[src/rtl/tt_pkg.sv]
// Shared types and helpers for the per-turn countdown timer.
package tt_pkg;

  localparam int BCD_DIGIT_W = 4;

  typedef enum logic [1:0] {
    ST_IDLE    = 2'd0,
    ST_RUN     = 2'd1,
    ST_EXPIRED = 2'd2,
    ST_FROZEN  = 2'd3
  } tt_state_e;

  // Splits a 0..99 seconds value into {tens, ones} BCD digits.
  function automatic logic [2*BCD_DIGIT_W-1:0] to_bcd(input int value);
    logic [BCD_DIGIT_W-1:0] ten;
    logic [BCD_DIGIT_W-1:0] one;
    ten = BCD_DIGIT_W'((value / 10) % 10);
    one = BCD_DIGIT_W'(value % 10);
    return {ten, one};
  endfunction

endpackage

[src/rtl/bcd_down_counter.sv]
// Two-digit BCD down-counter with load, saturating decrement and zero/last flags.
module bcd_down_counter
  import tt_pkg::*;
(
  input  logic                   clock,
  input  logic                   reset,
  input  logic                   load_i,
  input  logic                   dec_i,
  input  logic [BCD_DIGIT_W-1:0] load_ten_i,
  input  logic [BCD_DIGIT_W-1:0] load_one_i,
  output logic [BCD_DIGIT_W-1:0] ten_o,
  output logic [BCD_DIGIT_W-1:0] one_o,
  output logic                   zero_o,
  output logic                   last_o
);

  logic [BCD_DIGIT_W-1:0] ten_q, ten_d;
  logic [BCD_DIGIT_W-1:0] one_q, one_d;

  // Load wins over decrement; decrement borrows from tens and never wraps below 00.
  always_comb begin
    ten_d = ten_q;
    one_d = one_q;
    if (load_i) begin
      ten_d = load_ten_i;
      one_d = load_one_i;
    end else if (dec_i) begin
      if (one_q != 4'd0) begin
        one_d = one_q - 4'd1;
      end else if (ten_q != 4'd0) begin
        ten_d = ten_q - 4'd1;
        one_d = 4'd9;
      end else begin
        ten_d = ten_q;
        one_d = one_q;
      end
    end else begin
      ten_d = ten_q;
      one_d = one_q;
    end
  end

  // Digit registers; reset presents the load value.
  always_ff @(posedge clock) begin
    if (reset) begin
      ten_q <= load_ten_i;
      one_q <= load_one_i;
    end else begin
      ten_q <= ten_d;
      one_q <= one_d;
    end
  end

  assign ten_o  = ten_q;
  assign one_o  = one_q;
  assign zero_o = (ten_q == 4'd0) && (one_q == 4'd0);
  assign last_o = (ten_q == 4'd0) && (one_q == 4'd1);

endmodule

[src/rtl/turn_timer.sv]
// Per-turn countdown timer with BCD seconds display and one-cycle timeout pulse.
// Optional low-time warning output enabled by defining TURN_TIMER_WARN_EN.
module turn_timer
  import tt_pkg::*;
#(
  parameter int TICKS_PER_SEC = 100,
  parameter int TURN_SECONDS  = 10
) (
  input  logic                   clock,
  input  logic                   reset,
  input  logic                   start,
  input  logic                   turn_done,
  input  logic                   game_over,
  output logic [BCD_DIGIT_W-1:0] time_left_ten,
  output logic [BCD_DIGIT_W-1:0] time_left_one,
  output logic                   timeout,
  output logic                   running
`ifdef TURN_TIMER_WARN_EN
  ,
  output logic                   warn
`endif
);

  localparam int PRESC_W = (TICKS_PER_SEC > 1) ? $clog2(TICKS_PER_SEC) : 1;
  localparam logic [PRESC_W-1:0] TICK_MAX = PRESC_W'(TICKS_PER_SEC - 1);
  localparam logic [2*BCD_DIGIT_W-1:0] RELOAD = to_bcd(TURN_SECONDS);

  tt_state_e           state_q, state_d;
  logic [PRESC_W-1:0]  presc_q, presc_d;
  logic                timeout_q, timeout_d;
  logic                running_q, running_d;
  logic                load_s, dec_s, tick_s, zero_s, last_s;
  logic [BCD_DIGIT_W-1:0] ten_s, one_s;

  assign tick_s = (presc_q == TICK_MAX);

  bcd_down_counter u_digits (
    .clock      (clock),
    .reset      (reset),
    .load_i     (load_s),
    .dec_i      (dec_s),
    .load_ten_i (RELOAD[2*BCD_DIGIT_W-1:BCD_DIGIT_W]),
    .load_one_i (RELOAD[BCD_DIGIT_W-1:0]),
    .ten_o      (ten_s),
    .one_o      (one_s),
    .zero_o     (zero_s),
    .last_o     (last_s)
  );

  // Next-state and registered-output decode; game_over > start low > turn_done > tick.
  always_comb begin
    state_d = state_q;
    presc_d = presc_q;
    load_s  = 1'b0;
    dec_s   = 1'b0;
    case (state_q)
      ST_IDLE: begin
        presc_d = {PRESC_W{1'b0}};
        if (start) begin
          state_d = ST_RUN;
          load_s  = 1'b1;
        end else begin
          state_d = ST_IDLE;
        end
      end
      ST_RUN: begin
        if (game_over) begin
          state_d = ST_FROZEN;
        end else if (!start) begin
          state_d = ST_IDLE;
          load_s  = 1'b1;
          presc_d = {PRESC_W{1'b0}};
        end else if (turn_done) begin
          load_s  = 1'b1;
          presc_d = {PRESC_W{1'b0}};
        end else if (tick_s) begin
          dec_s   = 1'b1;
          presc_d = {PRESC_W{1'b0}};
          if (last_s || zero_s) begin
            state_d = ST_EXPIRED;
          end else begin
            state_d = ST_RUN;
          end
        end else begin
          presc_d = presc_q + PRESC_W'(1);
        end
      end
      ST_EXPIRED: begin
        presc_d = {PRESC_W{1'b0}};
        if (game_over) begin
          state_d = ST_FROZEN;
        end else if (!start) begin
          state_d = ST_IDLE;
          load_s  = 1'b1;
        end else begin
          state_d = ST_RUN;
          load_s  = 1'b1;
        end
      end
      ST_FROZEN: begin
        state_d = ST_FROZEN;
      end
      default: begin
        state_d = ST_IDLE;
        load_s  = 1'b1;
        presc_d = {PRESC_W{1'b0}};
      end
    endcase
    running_d = (state_d == ST_RUN);
    timeout_d = (state_d == ST_EXPIRED);
  end

  // Control state and registered status outputs.
  always_ff @(posedge clock) begin
    if (reset) begin
      state_q   <= ST_IDLE;
      presc_q   <= {PRESC_W{1'b0}};
      timeout_q <= 1'b0;
      running_q <= 1'b0;
    end else begin
      state_q   <= state_d;
      presc_q   <= presc_d;
      timeout_q <= timeout_d;
      running_q <= running_d;
    end
  end

  assign time_left_ten = ten_s;
  assign time_left_one = one_s;
  assign timeout       = timeout_q;
  assign running       = running_q;

`ifdef TURN_TIMER_WARN_EN
  logic warn_q, warn_d;

  // Warn predicts the digits after this edge: a pending decrement lowers the threshold by one.
  always_comb begin
    warn_d = 1'b0;
    if ((state_d == ST_RUN) && !load_s) begin
      if (dec_s) begin
        warn_d = (ten_s == 4'd0) && (one_s <= 4'd4);
      end else begin
        warn_d = (ten_s == 4'd0) && (one_s <= 4'd3);
      end
    end else begin
      warn_d = 1'b0;
    end
  end

  // Warning register.
  always_ff @(posedge clock) begin
    if (reset) begin
      warn_q <= 1'b0;
    end else begin
      warn_q <= warn_d;
    end
  end

  assign warn = warn_q;
`endif

endmodule

[config.mk]
export PLATFORM = asap7
export DESIGN_NAME = turn_timer
export DESIGN_NICKNAME = d
export VERILOG_FILES = /design/src/rtl/tt_pkg.sv /design/src/rtl/bcd_down_counter.sv /design/src/rtl/turn_timer.sv
export SDC_FILE = /design/constraint.sdc
export NUM_CORES = 1
export LEC_CHECK = 0
export ABC_AREA = 1
export BUFFER_PORTS_ARGS = -buffer_cell BUFx2_ASAP7_75t_R
export CORE_UTILIZATION = 51
export CORNER = WC
export DETAILED_ROUTE_END_ITERATION = 12
export HOLD_SLACK_MARGIN = 15.0
export PLACE_DENSITY = 0.77
export SYNTH_ARGS = -nofsm -noshare
export SYNTH_HDL_FRONTEND = slang
export SYNTH_HIERARCHICAL = 1
export SYNTH_MINIMUM_KEEP_SIZE = 0
export SYNTH_SLANG_ARGS = --single-unit
[constraint.sdc]
# times in ps, capacitances in fF
create_clock -name clock -period 660 [get_ports clock]
set_input_delay 132 -clock clock [delete_from_list [all_inputs] [get_ports clock]]
set_output_delay 132 -clock clock [all_outputs]
set_load 0.5 [all_outputs]
-- Word-level counts from Yosys, hierarchy flattened
Cells that the tools add are included.
- bits in writable memories: 0
- word-level logic and storage cells: 59
- register bits after elaboration: 19
- memories kept: 0
- ROM bits: 0
- latch bits: 0
- output and inout port bits: 10
- add/subtract/negate cells: 3
- $mul: 0
- multiplexer cells: 26
- reductions and logical operators: 15
- div/mod/pow operators: 0
- equal/unequal tests: 8
- bitwise operators: 1
- magnitude comparators: 0
- shift operators: 0
- operators with widths (kind ; count):
    7-bit 2-to-1 mux ; 4
    7-bit one-hot mux with 2 select lines ; 1
    2-bit 2-to-1 mux ; 6
    1-bit 2-to-1 mux ; 11
    4-bit logical NOT ; 2
    4-bit 2-to-1 mux ; 2
    2-bit one-hot mux with 4 select lines ; 1
    4-bit nonzero test ; 2
    4-bit by 1-bit subtractor with 4-bit output, second input constant ; 2
    7-bit by 1-bit adder with 7-bit output, second input constant ; 1
    7-bit equality test, second input constant ; 1
    2-bit equality test, second input constant ; 3
    2-bit by 1-bit equality test with 1-bit output, second input constant ; 2
    4-bit by 1-bit equality test with 1-bit output, second input constant ; 1
    2-bit AND reduction ; 2
    2-bit nonzero test ; 2
    2-bit OR reduction ; 2
    1-bit one-hot mux with 3 select lines ; 1
    3-bit AND reduction ; 1
    1-bit logical AND ; 2
    2-bit logical NOT ; 1
    2-bit inequality test, second input constant ; 1
    1-bit logical OR ; 1
    1-bit inverter ; 1

-- Depth between registers and ports, before layout
Gate-level depths: netlist (run 1).
- depth after elaboration: 10
- mapped depth: 12

-- Modules after synthesis
The synthesis (run 1) kept the hierarchy.
- modules (own cells, without submodules) (module ; cells each ; instances ; seq. area each (um2) ; area each (um2)):
    bcd_down_counter ; 85 ; 1 ; 2.333 ; 10.454
    turn_timer ; 79 ; 1 ; 3.208 ; 9.652

-- Worst setup path after synthesis (run 1)
No wires, ideal clock.
- path type: input to register
- start: in turn_done
- end: reg u_digits.ten_q[2], in the netlist u_digits/ten_o[2]
- slack: 164.3 ps
- arrival: 465.8 ps
- cell stages on the path: 11
- setup time: 29.9 ps
- cell sequence: INVx1 AND4x1 INVx1 OA211x2 BUFx2 NOR2x2 INVx5 BUFx12f NOR2x1 OAI21x1 OAI21x1
- word-level cells in the longest chain between the ends: 5
- RTL lines (element ; RTL line ; source):
    start, declared ; turn_timer.sv:12 ; input logic turn_done,
    1-bit 2-to-1 mux ; turn_timer.sv:73 ; end else if (turn_done) begin
    1-bit 2-to-1 mux ; turn_timer.sv:69 ; end else if (!start) begin
    1-bit 2-to-1 mux ; turn_timer.sv:67 ; if (game_over) begin
    1-bit one-hot mux with 3 select lines ; turn_timer.sv:56 ; case (state_q)
    via load_s ; turn_timer.sv:32 ; logic load_s, dec_s, tick_s, zero_s, last_s;
    2-bit OR reduction (no line) ; -- ;
    end signal, assigned ; bcd_down_counter.sv:46 ; ten_q <= load_ten_i;
    end signal, assigned ; bcd_down_counter.sv:49 ; ten_q <= ten_d;
    end, declared ; bcd_down_counter.sv:17 ; logic [BCD_DIGIT_W-1:0] ten_q, ten_d;
The timed path passes the listed nets, and every way through them passes these cells.
A chain may end at the register's enable or synchronous reset.

-- Worst setup path in the final report (run 1)
- start: reg state_q[0]
- end: reg u_digits.one_q[0], in the netlist u_digits/one_o[0]
- word-level cells in the longest chain between the ends: 3
- RTL lines (element ; RTL line ; source):
    start, declared ; turn_timer.sv:28 ; tt_state_e state_q, state_d;
    start signal, assigned ; turn_timer.sv:121 ; state_q <= state_d;
    2-bit equality test, or another cell as far along ; turn_timer.sv:56 ;
    1-bit one-hot mux with 3 select lines or 1-bit 2-to-1 mux (tied branches) ; turn_timer.sv:56 ;
    2-bit OR reduction (no line) or 2-bit AND reduction (tied branches) ; -- ;
    end signal, assigned ; bcd_down_counter.sv:47 ; one_q <= load_one_i;
    end signal, assigned ; bcd_down_counter.sv:50 ; one_q <= one_d;
    end, declared ; bcd_down_counter.sv:18 ; logic [BCD_DIGIT_W-1:0] one_q, one_d;
Parallel ways exist; a longest one is shown, timed or not.

==> run_results.csv, run 1 <==
group,metric,value,unit
outcome,status,"finished, final reports clean",
clock_tree,post_cts_resized,0,
synth,ys_seq_area_share,27.6,%
synth,synth-seq-cells,19,
clock_tree,cts_made_buffers,3,
clock_tree,clkLatencyLatePin,68,ps
synth,netlist-cell-type-count,30,
route,vias,1245,
setup_path,crit_type,"reg2reg",
setup_path,required,713,ps
sta,whs,80.0,ps
floorplanning,dieArea,68.5,sq um
setup_path,r2r-end,"u_digits/one_o[0]$_DFFE_PP_",
grt,globalRouteTotalUtil,5.79,%
placed_design,hpwl,249,microns
route,post_drt_wl_per_cell,1.26,microns
sta,setup_viol_count_final,0,
floorplanning,io_pins,15,
clock_tree,cts_setup_buffers,0,
floorplanning,fp.dieH,8.28,microns
pwr,clkPwrFrac,17.6,%
pwr,p_comb_share,36.6,%
placed_design,place.port_buffers,14,
setup_path,r2r-start,"state_q[0]$_SDFF_PP0_",
synth,syn-instance-count,164,
pwr,vdd_ir_drop_max,1040,uV
setup_path,rr_worst_depth,9,
run,cap_violations,0,
clock_tree,cts_tree,"done",
worst_hold_path,min_path_cells,2,
sta,finalCritPeriodShare,79.7,%
route,drtIter0Drc,28,
pwr,p_leak,0.231,uW
grt,busiest_layer,"M3",
clock_tree,cts_root_buffer,"BUFx2",
grt,grtUsagem3,12.5,%
setup_path,endpoint_kind,"flip-flop",
sta,slew_headroom,61.8,%
pwr,p_switching,26.7,uW
synth,postSynthAreaPerCell,0.123,sq um
grt,grt_pass1_wl,515,microns
final_layout,drive_gt1_share,26.9,%
worst_hold_path,hold_start,"reset",
grt,grt_start_max_net_pins,12,
clock_tree,cts_sinks,19,
pwr,power_frac_seq,45.8,%
floorplanning,initial_utilization,54.5,%
floorplanning,die_width,8.28,microns
synth,synthesis.area,20.1,sq um
final_layout,syn_to_final_growth,12.5,%
route,wirelength,289,microns
route,drc,0,
grt,grt_pass1_vias,1283,
grt,use_m4,1.84,%
clock_tree,cts-htree-levels,1,
synth,ys_warn_count,33,
placed_design,gp_congestion,0.489,
clock_tree,cts_hold_buf,0,
route,ant_nets,0,
floorplanning,core_region_area,36.9,sq um
worst_hold_path,hold_path_class,"in2reg",
sta,hold_violations,0,
route,avgViaCountPerCell,5.41,
sta,fmax,1900,MHz
clock_tree,clk_pin_slew,51,ps
clock_tree,clock_path_buffers,2,
setup_path,worstPathMaxFanout,11,
grt,grt_overflow,0,
setup_path,critical_path.startpoint_type,"flip-flop",
grt,gr-usage-m2,11.4,%
pwr,powerDensity,3250,mW/mm^2
pwr,p_int,46.6,uW
pwr,p_sw_share,36.3,%
floorplanning,std_cell_rows,22,
worst_hold_path,min_to,"timeout$_SDFF_PP0_",
sta,period_needed,526,ps
sta,finalSetupTns,0,ps
sta,rsz0062_at_grt,"no",
sta,finClkSkew,6.17,ps
setup_path,r2r_slack,134,ps
route,dr.pass1.iters,2,
setup_path,worstPathArrival,579,ps
final_layout,finalNetCount,192,
sta,worst_pin_slew,122,ps
final_layout,diodes,0,
sta,slew_viol_final,0,
state kept, by name, summed over array words and instances, names as in the netlist:
name	cells
presc_q	7
running	1
state_q	2
timeout	1
u_digits/one_o	4
u_digits/ten_o	4
power groups by stage:
stage | Combinational (uW) | Clock [uW] | Sequential [uW]
5_1_grt | 28.3 | 13.7 | 34.0
3_5_place_dp | 26.9 | 0 | 34.9
3_3_place_gp | 26.4 | 0 | 34.8
6_report | 26.9 | 13.0 | 33.7
2_1_floorplan | 22.8 | 0 | 34.5
4_1_cts | 27.0 | 13.1 | 33.7
layer usage:
metal / part of all wire, % / wire length, microns
M2: 36 / 105
M3: 54 / 157
M4: 5.9 / 17
M5: 2.8 / 8
M6: 0 / 0
M7: 0 / 0
critical path: stages (launching register included):
cell	delay, ps
DFFHQNx1	116
INVx1	39
AO21x1	46
NAND2x1	28
OA211x2	69
NOR2x2	59
INVx5	46
AOI21x1	57
AOI21x1	27
NOR2x1	21
cell families (layout without fill, tap and decap cells):
group	Yosys count	count (layout)	share of synthesized area, %
and+or+nand+nor	75	75	40.8
other	2	8	0.435
buffers and inverters	31	47	8.63
xor gates and xnor gates	5	5	4.06
AOI/OAI and AO/OA	32	32	18.6
DFF	19	19	27.6
cells in the final DEF, fill, tap and decap left out, types with 3 or more instances in the layout:
| cell | count |
|---|---|
| BUFx2 | 18 |
| XOR2x2 | 4 |
| AOI21x1 | 9 |
| INVx1 | 24 |
| AND2x2 | 6 |
| TIELOx1 | 7 |
| NAND2x2 | 5 |
| NOR2x2 | 7 |
| INVx2 | 3 |
| NAND2x1 | 26 |
| NAND3x1 | 5 |
| NOR2x1 | 12 |
| AND3x1 | 6 |
| OAI21x1 | 19 |
| DFFHQNx1 | 19 |
Yosys cell counts, drive strengths merged:
library cell | instances | area [sq um]
AO21 | 2 | 0.175
TIELO | 1 | 0.0437
OAI21 | 19 | 2.22
AND2 | 7 | 0.671
AOI21 | 9 | 1.05
OA211 | 1 | 0.117
DFFHQN | 19 | 5.54
AOI211 | 1 | 0.175
OR2 | 1 | 0.0875
AND5 | 1 | 0.117
NOR2 | 19 | 2.07
AND3 | 7 | 0.729
AND4 | 1 | 0.102
BUF | 2 | 0.335
XOR2 | 5 | 0.816
NOR3 | 2 | 0.321
INV | 29 | 1.40
NAND2 | 31 | 3.00
TIEHI | 1 | 0.0437
NAND3 | 6 | 1.09
through the flow:
stage	std cells	util (%)	power, uW	instance area (sq um)	worst slack [ps]
after floorplan	170	-	57.4	20.4	164
after detailed placement	226	60.6	61.7	22.3	114
after global placement	226	60.6	61.2	22.3	119
after global routing	230	61.3	76.0	22.6	114
after CTS	230	61.3	73.8	22.6	134
final	230	61.3	73.6	22.6	134
worst max-delay path by stage:
| stage | startpoint | endpoint | slack, ps |
|---|---|---|---|
| 6_report | state_q[0]$_SDFF_PP0_ | u_digits/one_o[0]$_DFFE_PP_ | 134 |
| 5_1_grt | state_q[0]$_SDFF_PP0_ | u_digits/one_o[0]$_DFFE_PP_ | 114 |
| 4_1_cts | state_q[0]$_SDFF_PP0_ | u_digits/one_o[0]$_DFFE_PP_ | 134 |
| 3_5_place_dp | turn_done | u_digits/one_o[0]$_DFFE_PP_ | 114 |
| 3_3_place_gp | turn_done | u_digits/one_o[0]$_DFFE_PP_ | 119 |
| 2_1_floorplan | turn_done | u_digits/ten_o[2]$_DFFE_PP_ | 164 |
final cells by class:
| class | instances | area [sq um] |
|---|---|---|
| fillers | 216 | 14.3 |
| multi-input cells | 112 | 12.7 |
| flip-flops and latches | 19 | 5.54 |
| inverters | 29 | 1.40 |
| well taps | 44 | 1.28 |
| repair buffers | 14 | 1.02 |
| tie cells | 8 | 0.350 |
| clock buffers | 4 | 0.292 |
No activity file was read; power rests on OpenSTA's default activity.
==> run 2, diff against run 1 <==
- clock period: 660 -> 540 ps (I/O delays scaled with it)
==> run 2 against run 1 <==
Critical path type unchanged. Non-clock buffer count up 2. Via count is 0.24% higher. Largest power group unchanged. Clock power up 20%.
==> run_results.csv, run 2 (synthesized netlist as in run 1, its figures left out) <==
group,metric,value,unit
outcome,status,"finished, final reports clean",
grt,grt_start_max_net_pins,12,
final_layout,drive_gt1_share,27.7,%
clock_tree,clock_path_buffers,2,
sta,period_needed,475,ps
floorplanning,fp.dieH,8.28,microns
setup_path,r2r-start,"state_q[1]$_SDFF_PP0_",
pwr,power_frac_seq,45.9,%
final_layout,diodes,0,
grt,globalRouteTotalUtil,5.61,%
final_layout,layout_commonest_cell,"NAND2x1",
route,wirelength,275,microns
final_layout,fin_area,22.8,sq um
pwr,p_switching,32.1,uW
clock_tree,cts_root_buffer,"BUFx2",
route,wl_m4,18,microns
floorplanning,initial_utilization,54.5,%
route,m2_length,103,microns
route,m3_length,142,microns
setup_path,crit_type,"reg2reg",
clock_tree,cts_hold_buf,0,
sta,setup_ws,65.0,ps
run,cap_violations,0,
clock_tree,cts_sinks,19,
setup_path,critical_path.startpoint_type,"flip-flop",
grt,grt_pass1_vias,1297,
setup_path,endpoint_kind,"flip-flop",
sta,rsz0062_at_grt,"no",
sta,slew_viol_final,0,
sta,setup_viol_count_final,0,
floorplanning,std_cell_rows,22,
pwr,clkPwrFrac,17.4,%
placed_design,placed_cells,228,
clock_tree,cts_made_buffers,3,
route,ant_nets,0,
route,drtIter0Drc,14,
pwr,powerDensity,3930,mW/mm^2
grt,grt_overflow,0,
setup_path,required,603,ps
pwr,vdd_ir_drop_max,1230,uV
sta,hold_violations,0,
floorplanning,io_pins,15,
clock_tree,clkLatencyLatePin,68,ps
setup_path,endpoint,"u_digits/ten_o[0]$_DFFE_PP_",
setup_path,r2r-end,"u_digits/ten_o[0]$_DFFE_PP_",
clock_tree,cts-htree-levels,1,
final_layout,layout_common_cells,"26 x NAND2x1, 24 x INVx1, 20 x BUFx2",
placed_design,dp_slack,44.4,ps
clock_tree,post_cts_resized,0,
placed_design,place.port_buffers,14,
placed_design,hpwl,236,microns
pwr,p_int,57.2,uW
sta,finalSetupTns,0,ps
placed_design,gp_congestion,0.483,
sta,finalCritPeriodShare,88.0,%
setup_path,rr_worst_depth,9,
route,vias,1248,
route,dr.pass1.iters,2,
floorplanning,core_region_area,36.9,sq um
pwr,p_sw_share,35.8,%
final_layout,largest_register_ffs,7,
sta,finClkSkew,7.29,ps
placed_design,dpl_cell_area,22.5,sq um
route,avgViaCountPerCell,5.38,
clock_tree,cts_tree,"done",
setup_path,r2r_slack,65,ps
setup_path,worstPathMaxFanout,6,
setup_path,cp-startpoint,"state_q[1]$_SDFF_PP0_",
final_layout,final_cells,232,
floorplanning,dieArea,68.5,sq um
pwr,p_leak,0.233,uW
worst_hold_path,hold_path_class,"in2reg",
sta,slew_headroom,62.9,%
clock_tree,cts_setup_buffers,0,
sta,worst_pin_slew,119,ps
sta,fmax,2110,MHz
floorplanning,die_width,8.28,microns
route,post_drt_wl_per_cell,1.19,microns
final_layout,finalNetCount,194,
pwr,total_power,89.4,uW
clock_tree,clk_pin_slew,52,ps
grt,grt_pass1_wl,495,microns
route,drc,0,
final_layout,syn_to_final_growth,13.3,%
pwr,p_comb_share,36.7,%
setup_path,worstPathArrival,538,ps
final_layout,regMostFlops,"presc_q",
==> run 2: cell types whose count changed in the layout (fill, tap and decap cells not counted), sizes merged <==
cell and delta:
BUF +2
==> run 2: power groups by stage <==
| stage | logic, uW | registers, uW | clock network (uW) |
|---|---|---|---|
| 3_5_place_dp | 33.0 | 42.4 | 0 |
| 3_3_place_gp | 32.7 | 42.3 | 0 |
| 6_report | 32.8 | 41.0 | 15.6 |
| 4_1_cts | 33.1 | 41.1 | 16.2 |
| 5_1_grt | 34.6 | 41.4 | 16.9 |
| 2_1_floorplan | 27.9 | 42.2 | 0 |
==> run 2: area by class of cell <==
type / count / area, sq um
Tie cell: 8 / 0.350
Inverter: 29 / 1.40
Timing Repair Buffer: 16 / 1.17
Clock buffer: 4 / 0.292
Fill cell: 213 / 14.1
Sequential cell: 19 / 5.54
Multi-Input combinational cell: 112 / 12.7
Tap cell: 44 / 1.28
==> run 2: through the flow <==
| stage | util, % | hold slack, ps |
|---|---|---|
| after floorplan | - | 91.4 |
| after global placement | 60.9 | 95.6 |
| after detailed placement | 60.9 | 96.9 |
| after CTS | 61.7 | 54.2 |
| after global routing | 61.7 | 52.6 |
| final | 61.7 | 56.4 |
==> run 2: worst min-delay path by stage <==
| stage | depth (start not counted) | to | startpoint |
|---|---|---|---|
| 2_1_floorplan | 1 | u_digits/ten_o[1]$_DFFE_PP_ | u_digits/ten_o[1]$_DFFE_PP_ |
| 3_3_place_gp | 1 | u_digits/ten_o[0]$_DFFE_PP_ | u_digits/ten_o[0]$_DFFE_PP_ |
| 3_5_place_dp | 1 | u_digits/ten_o[1]$_DFFE_PP_ | u_digits/ten_o[1]$_DFFE_PP_ |
| 4_1_cts | 2 | timeout$_SDFF_PP0_ | reset |
| 5_1_grt | 2 | timeout$_SDFF_PP0_ | reset |
| 6_report | 2 | timeout$_SDFF_PP0_ | reset |
==> run 2: critical path: stages, from the launching register on <==
cell,delay (ps)
DFFHQNx1,110
INVx3,25
AO21x1,39
NAND2x1,27
OA211x2,68
NOR2x2,38
BUFx2,61
OAI21x1,48
NAND2x1,33
OAI21x1,20
==> run 2: routing by layer <==
metal	track usage [%]	up-vias	part of all wire (%)
M5	2.58	0	4.0
M1	-	550	-
M4	1.84	12	6.5
M3	11.8	42	52
M7	0	-	0
M6	0	0	0
M2	11.0	644	37
==> run 3, diff against run 2 <==
- CORE_UTILIZATION: 51 -> 40
- PLACE_DENSITY: 0.77 -> 0.65
- SLEW_MARGIN: default -> 20
==> run 3 against run 2 <==
Clock power is 3% higher. Register-to-register slack worse by 39 ps. Worst hold slack better by 0.63 ps. Fmax is 7.6% lower. Critical path depth stayed put. Utilization is 13 points lower. Non-clock buffer count is 1 lower. Die area is 21% higher. Final cell count is 2.2% higher. First-iteration DRC count is 71% lower. Via count is 1.2% lower.
==> run_results.csv, run 3 (synthesized netlist as in run 1, its figures left out) <==
group,metric,value,unit
clock_tree,clkLatencyLatePin,68,ps
route,ant_nets,0,
run,cap_violations,0,
floorplanning,core_region_area,47.4,sq um
setup_path,rr_worst_depth,9,
floorplanning,die_width,9.09,microns
clock_tree,cts_setup_buffers,0,
setup_path,r2r_slack,26,ps
setup_path,crit_type,"reg2reg",
floorplanning,std_cell_rows,25,
final_layout,drive_gt1_share,27.3,%
route,avgViaCountPerCell,5.20,
floorplanning,io_pins,15,
route,vias,1233,
sta,hold_violations,0,
grt,grtUsagem3,9.78,%
clock_tree,cts_sinks,19,
setup_path,required,607,ps
sta,worst_pin_slew,123,ps
route,drtIter0Drc,4,
floorplanning,dieArea,82.6,sq um
sta,rsz0062_at_grt,"no",
clock_tree,cts_hold_buf,0,
setup_path,worstPathArrival,581,ps
route,drc,0,
final_layout,finalNetCount,193,
grt,globalRouteTotalUtil,4.77,%
placed_design,gp_congestion,0.531,
sta,slew_viol_final,0,
grt,gr-usage-m2,10.0,%
clock_tree,cts_root_buffer,"BUFx2",
pwr,p_leak,0.232,uW
final_layout,largest_register_ffs,7,
sta,finalSetupTns,0,ps
setup_path,max_stage_delay,118,ps
sta,finalCritPeriodShare,95.2,%
setup_path,path_buf_inv,2,
setup_path,worstPathMaxFanout,9,
clock_tree,clock_path_buffers,2,
grt,grt_start_max_net_pins,12,
clock_tree,cts_tree,"done",
placed_design,place.port_buffers,14,
floorplanning,initial_utilization,42.4,%
sta,finClkSkew,5.57,ps
pwr,vdd_ir_drop_max,932,uV
route,post_drt_wl_per_cell,1.19,microns
final_layout,regMostFlops,"presc_q",
clock_tree,post_cts_resized,0,
setup_path,cp-startpoint,"state_q[0]$_SDFF_PP0_",
setup_path,r2r-start,"state_q[0]$_SDFF_PP0_",
outcome,status,"finished, final reports clean",
route,dr.pass1.iters,2,
final_layout,layout_commonest_cell,"NAND2x1",
sta,period_needed,514,ps
setup_path,crit_family,"compound AO/OA/AOI/OAI gates",
floorplanning,fp.dieH,9.09,microns
sta,whs,57.0,ps
setup_path,r2r-end,"u_digits/ten_o[1]$_DFFE_PP_",
setup_path,cp_slowest_cell,"DFFHQNx1",
final_layout,syn_to_final_growth,13.8,%
grt,use_m4,1.65,%
route,wirelength,283,microns
grt,grt_pass1_wl,494,microns
grt,busiest_layer,"M2",
grt,grt_overflow,0,
clock_tree,clk_pin_slew,52,ps
grt,grt_pass1_vias,1234,
pwr,powerDensity,3920,mW/mm^2
sta,slew_headroom,61.7,%
setup_path,worstPathCellList,"INVx1 > AO21x1 > NAND2x1 > OA211x2 > NOR2x2 > BUFx2 > OAI21x1 > NAND2x1 > OAI21x1",
final_layout,layout_common_cells,"26 x NAND2x1, 24 x INVx1, 19 x OAI21x1, 19 x BUFx2, 19 x DFFHQNx1",
placed_design,hpwl,243,microns
sta,fmax,1950,MHz
final_layout,diodes,0,
clock_tree,cts-htree-levels,1,
sta,setup_viol_count_final,0,
setup_path,crit_cells,9,
setup_path,endpoint_kind,"flip-flop",
clock_tree,cts_made_buffers,3,
setup_path,endpoint,"u_digits/ten_o[1]$_DFFE_PP_",
setup_path,critical_path.startpoint_type,"flip-flop",
worst_hold_path,hold_path_class,"in2reg",
## run 3: changes by cell type in the layout (fill, tap and decap cells not counted), sizes merged
cell  before  now
BUF       20   19
## run 3: metal layers
| metal | wire length [microns] | vias to the layer above |
|---|---|---|
| M1 | - | 548 |
| M2 | 117 | 632 |
| M4 | 19 | 10 |
| M5 | 8 | 0 |
| M3 | 138 | 43 |
| M7 | 0 | - |
| M6 | 0 | 0 |
## run 3: how the worst min path moves through the flow
stage | start | end | slack, ps | cells past startpoint
after floorplan | u_digits/ten_o[1]$_DFFE_PP_ | u_digits/ten_o[1]$_DFFE_PP_ | 91 | 1
after global placement | u_digits/ten_o[1]$_DFFE_PP_ | u_digits/ten_o[1]$_DFFE_PP_ | 95 | 1
after detailed placement | u_digits/ten_o[1]$_DFFE_PP_ | u_digits/ten_o[1]$_DFFE_PP_ | 96 | 1
after CTS | reset | timeout$_SDFF_PP0_ | 55 | 2
after global routing | reset | timeout$_SDFF_PP0_ | 53 | 2
final | reset | timeout$_SDFF_PP0_ | 57 | 2
## run 3: per-stage QoR
stage	total power [uW]	setup slack, ps	std cells	instance area (sq um)	utilization (%)
after CTS	90.8	26.6	237	22.9	48.3
after floorplan	70.1	44.6	170	20.4	-
after global placement	75.1	36.8	233	22.6	47.7
after detailed placement	75.5	33.1	233	22.6	47.7
after global routing	93.4	10.8	237	22.9	48.3
final	89.8	26.1	237	22.9	48.3
## run 3: report_power, final
group,internal [uW],switching [uW]
Clock,5.88,10.1
Combinational,14.1,18.4
Sequential,37.1,4.01
Total,57.1,32.5
## run 3: area by class of cell
cell class / count / area [sq um]
Tap cell: 50 / 1.46
Multi-Input combinational cell: 112 / 12.7
Tie cell: 8 / 0.350
Sequential cell: 19 / 5.54
Timing Repair Buffer: 15 / 1.09
Clock buffer: 4 / 0.292
Inverter: 29 / 1.40
Fill cell: 258 / 24.5
## run 3: worst reg2reg max path: cells and delay by family (launching register included)
family,cells,stage delay (ps)
simple gates,3,90
flops,1,118
compound gates,4,198
buf+inv,2,108
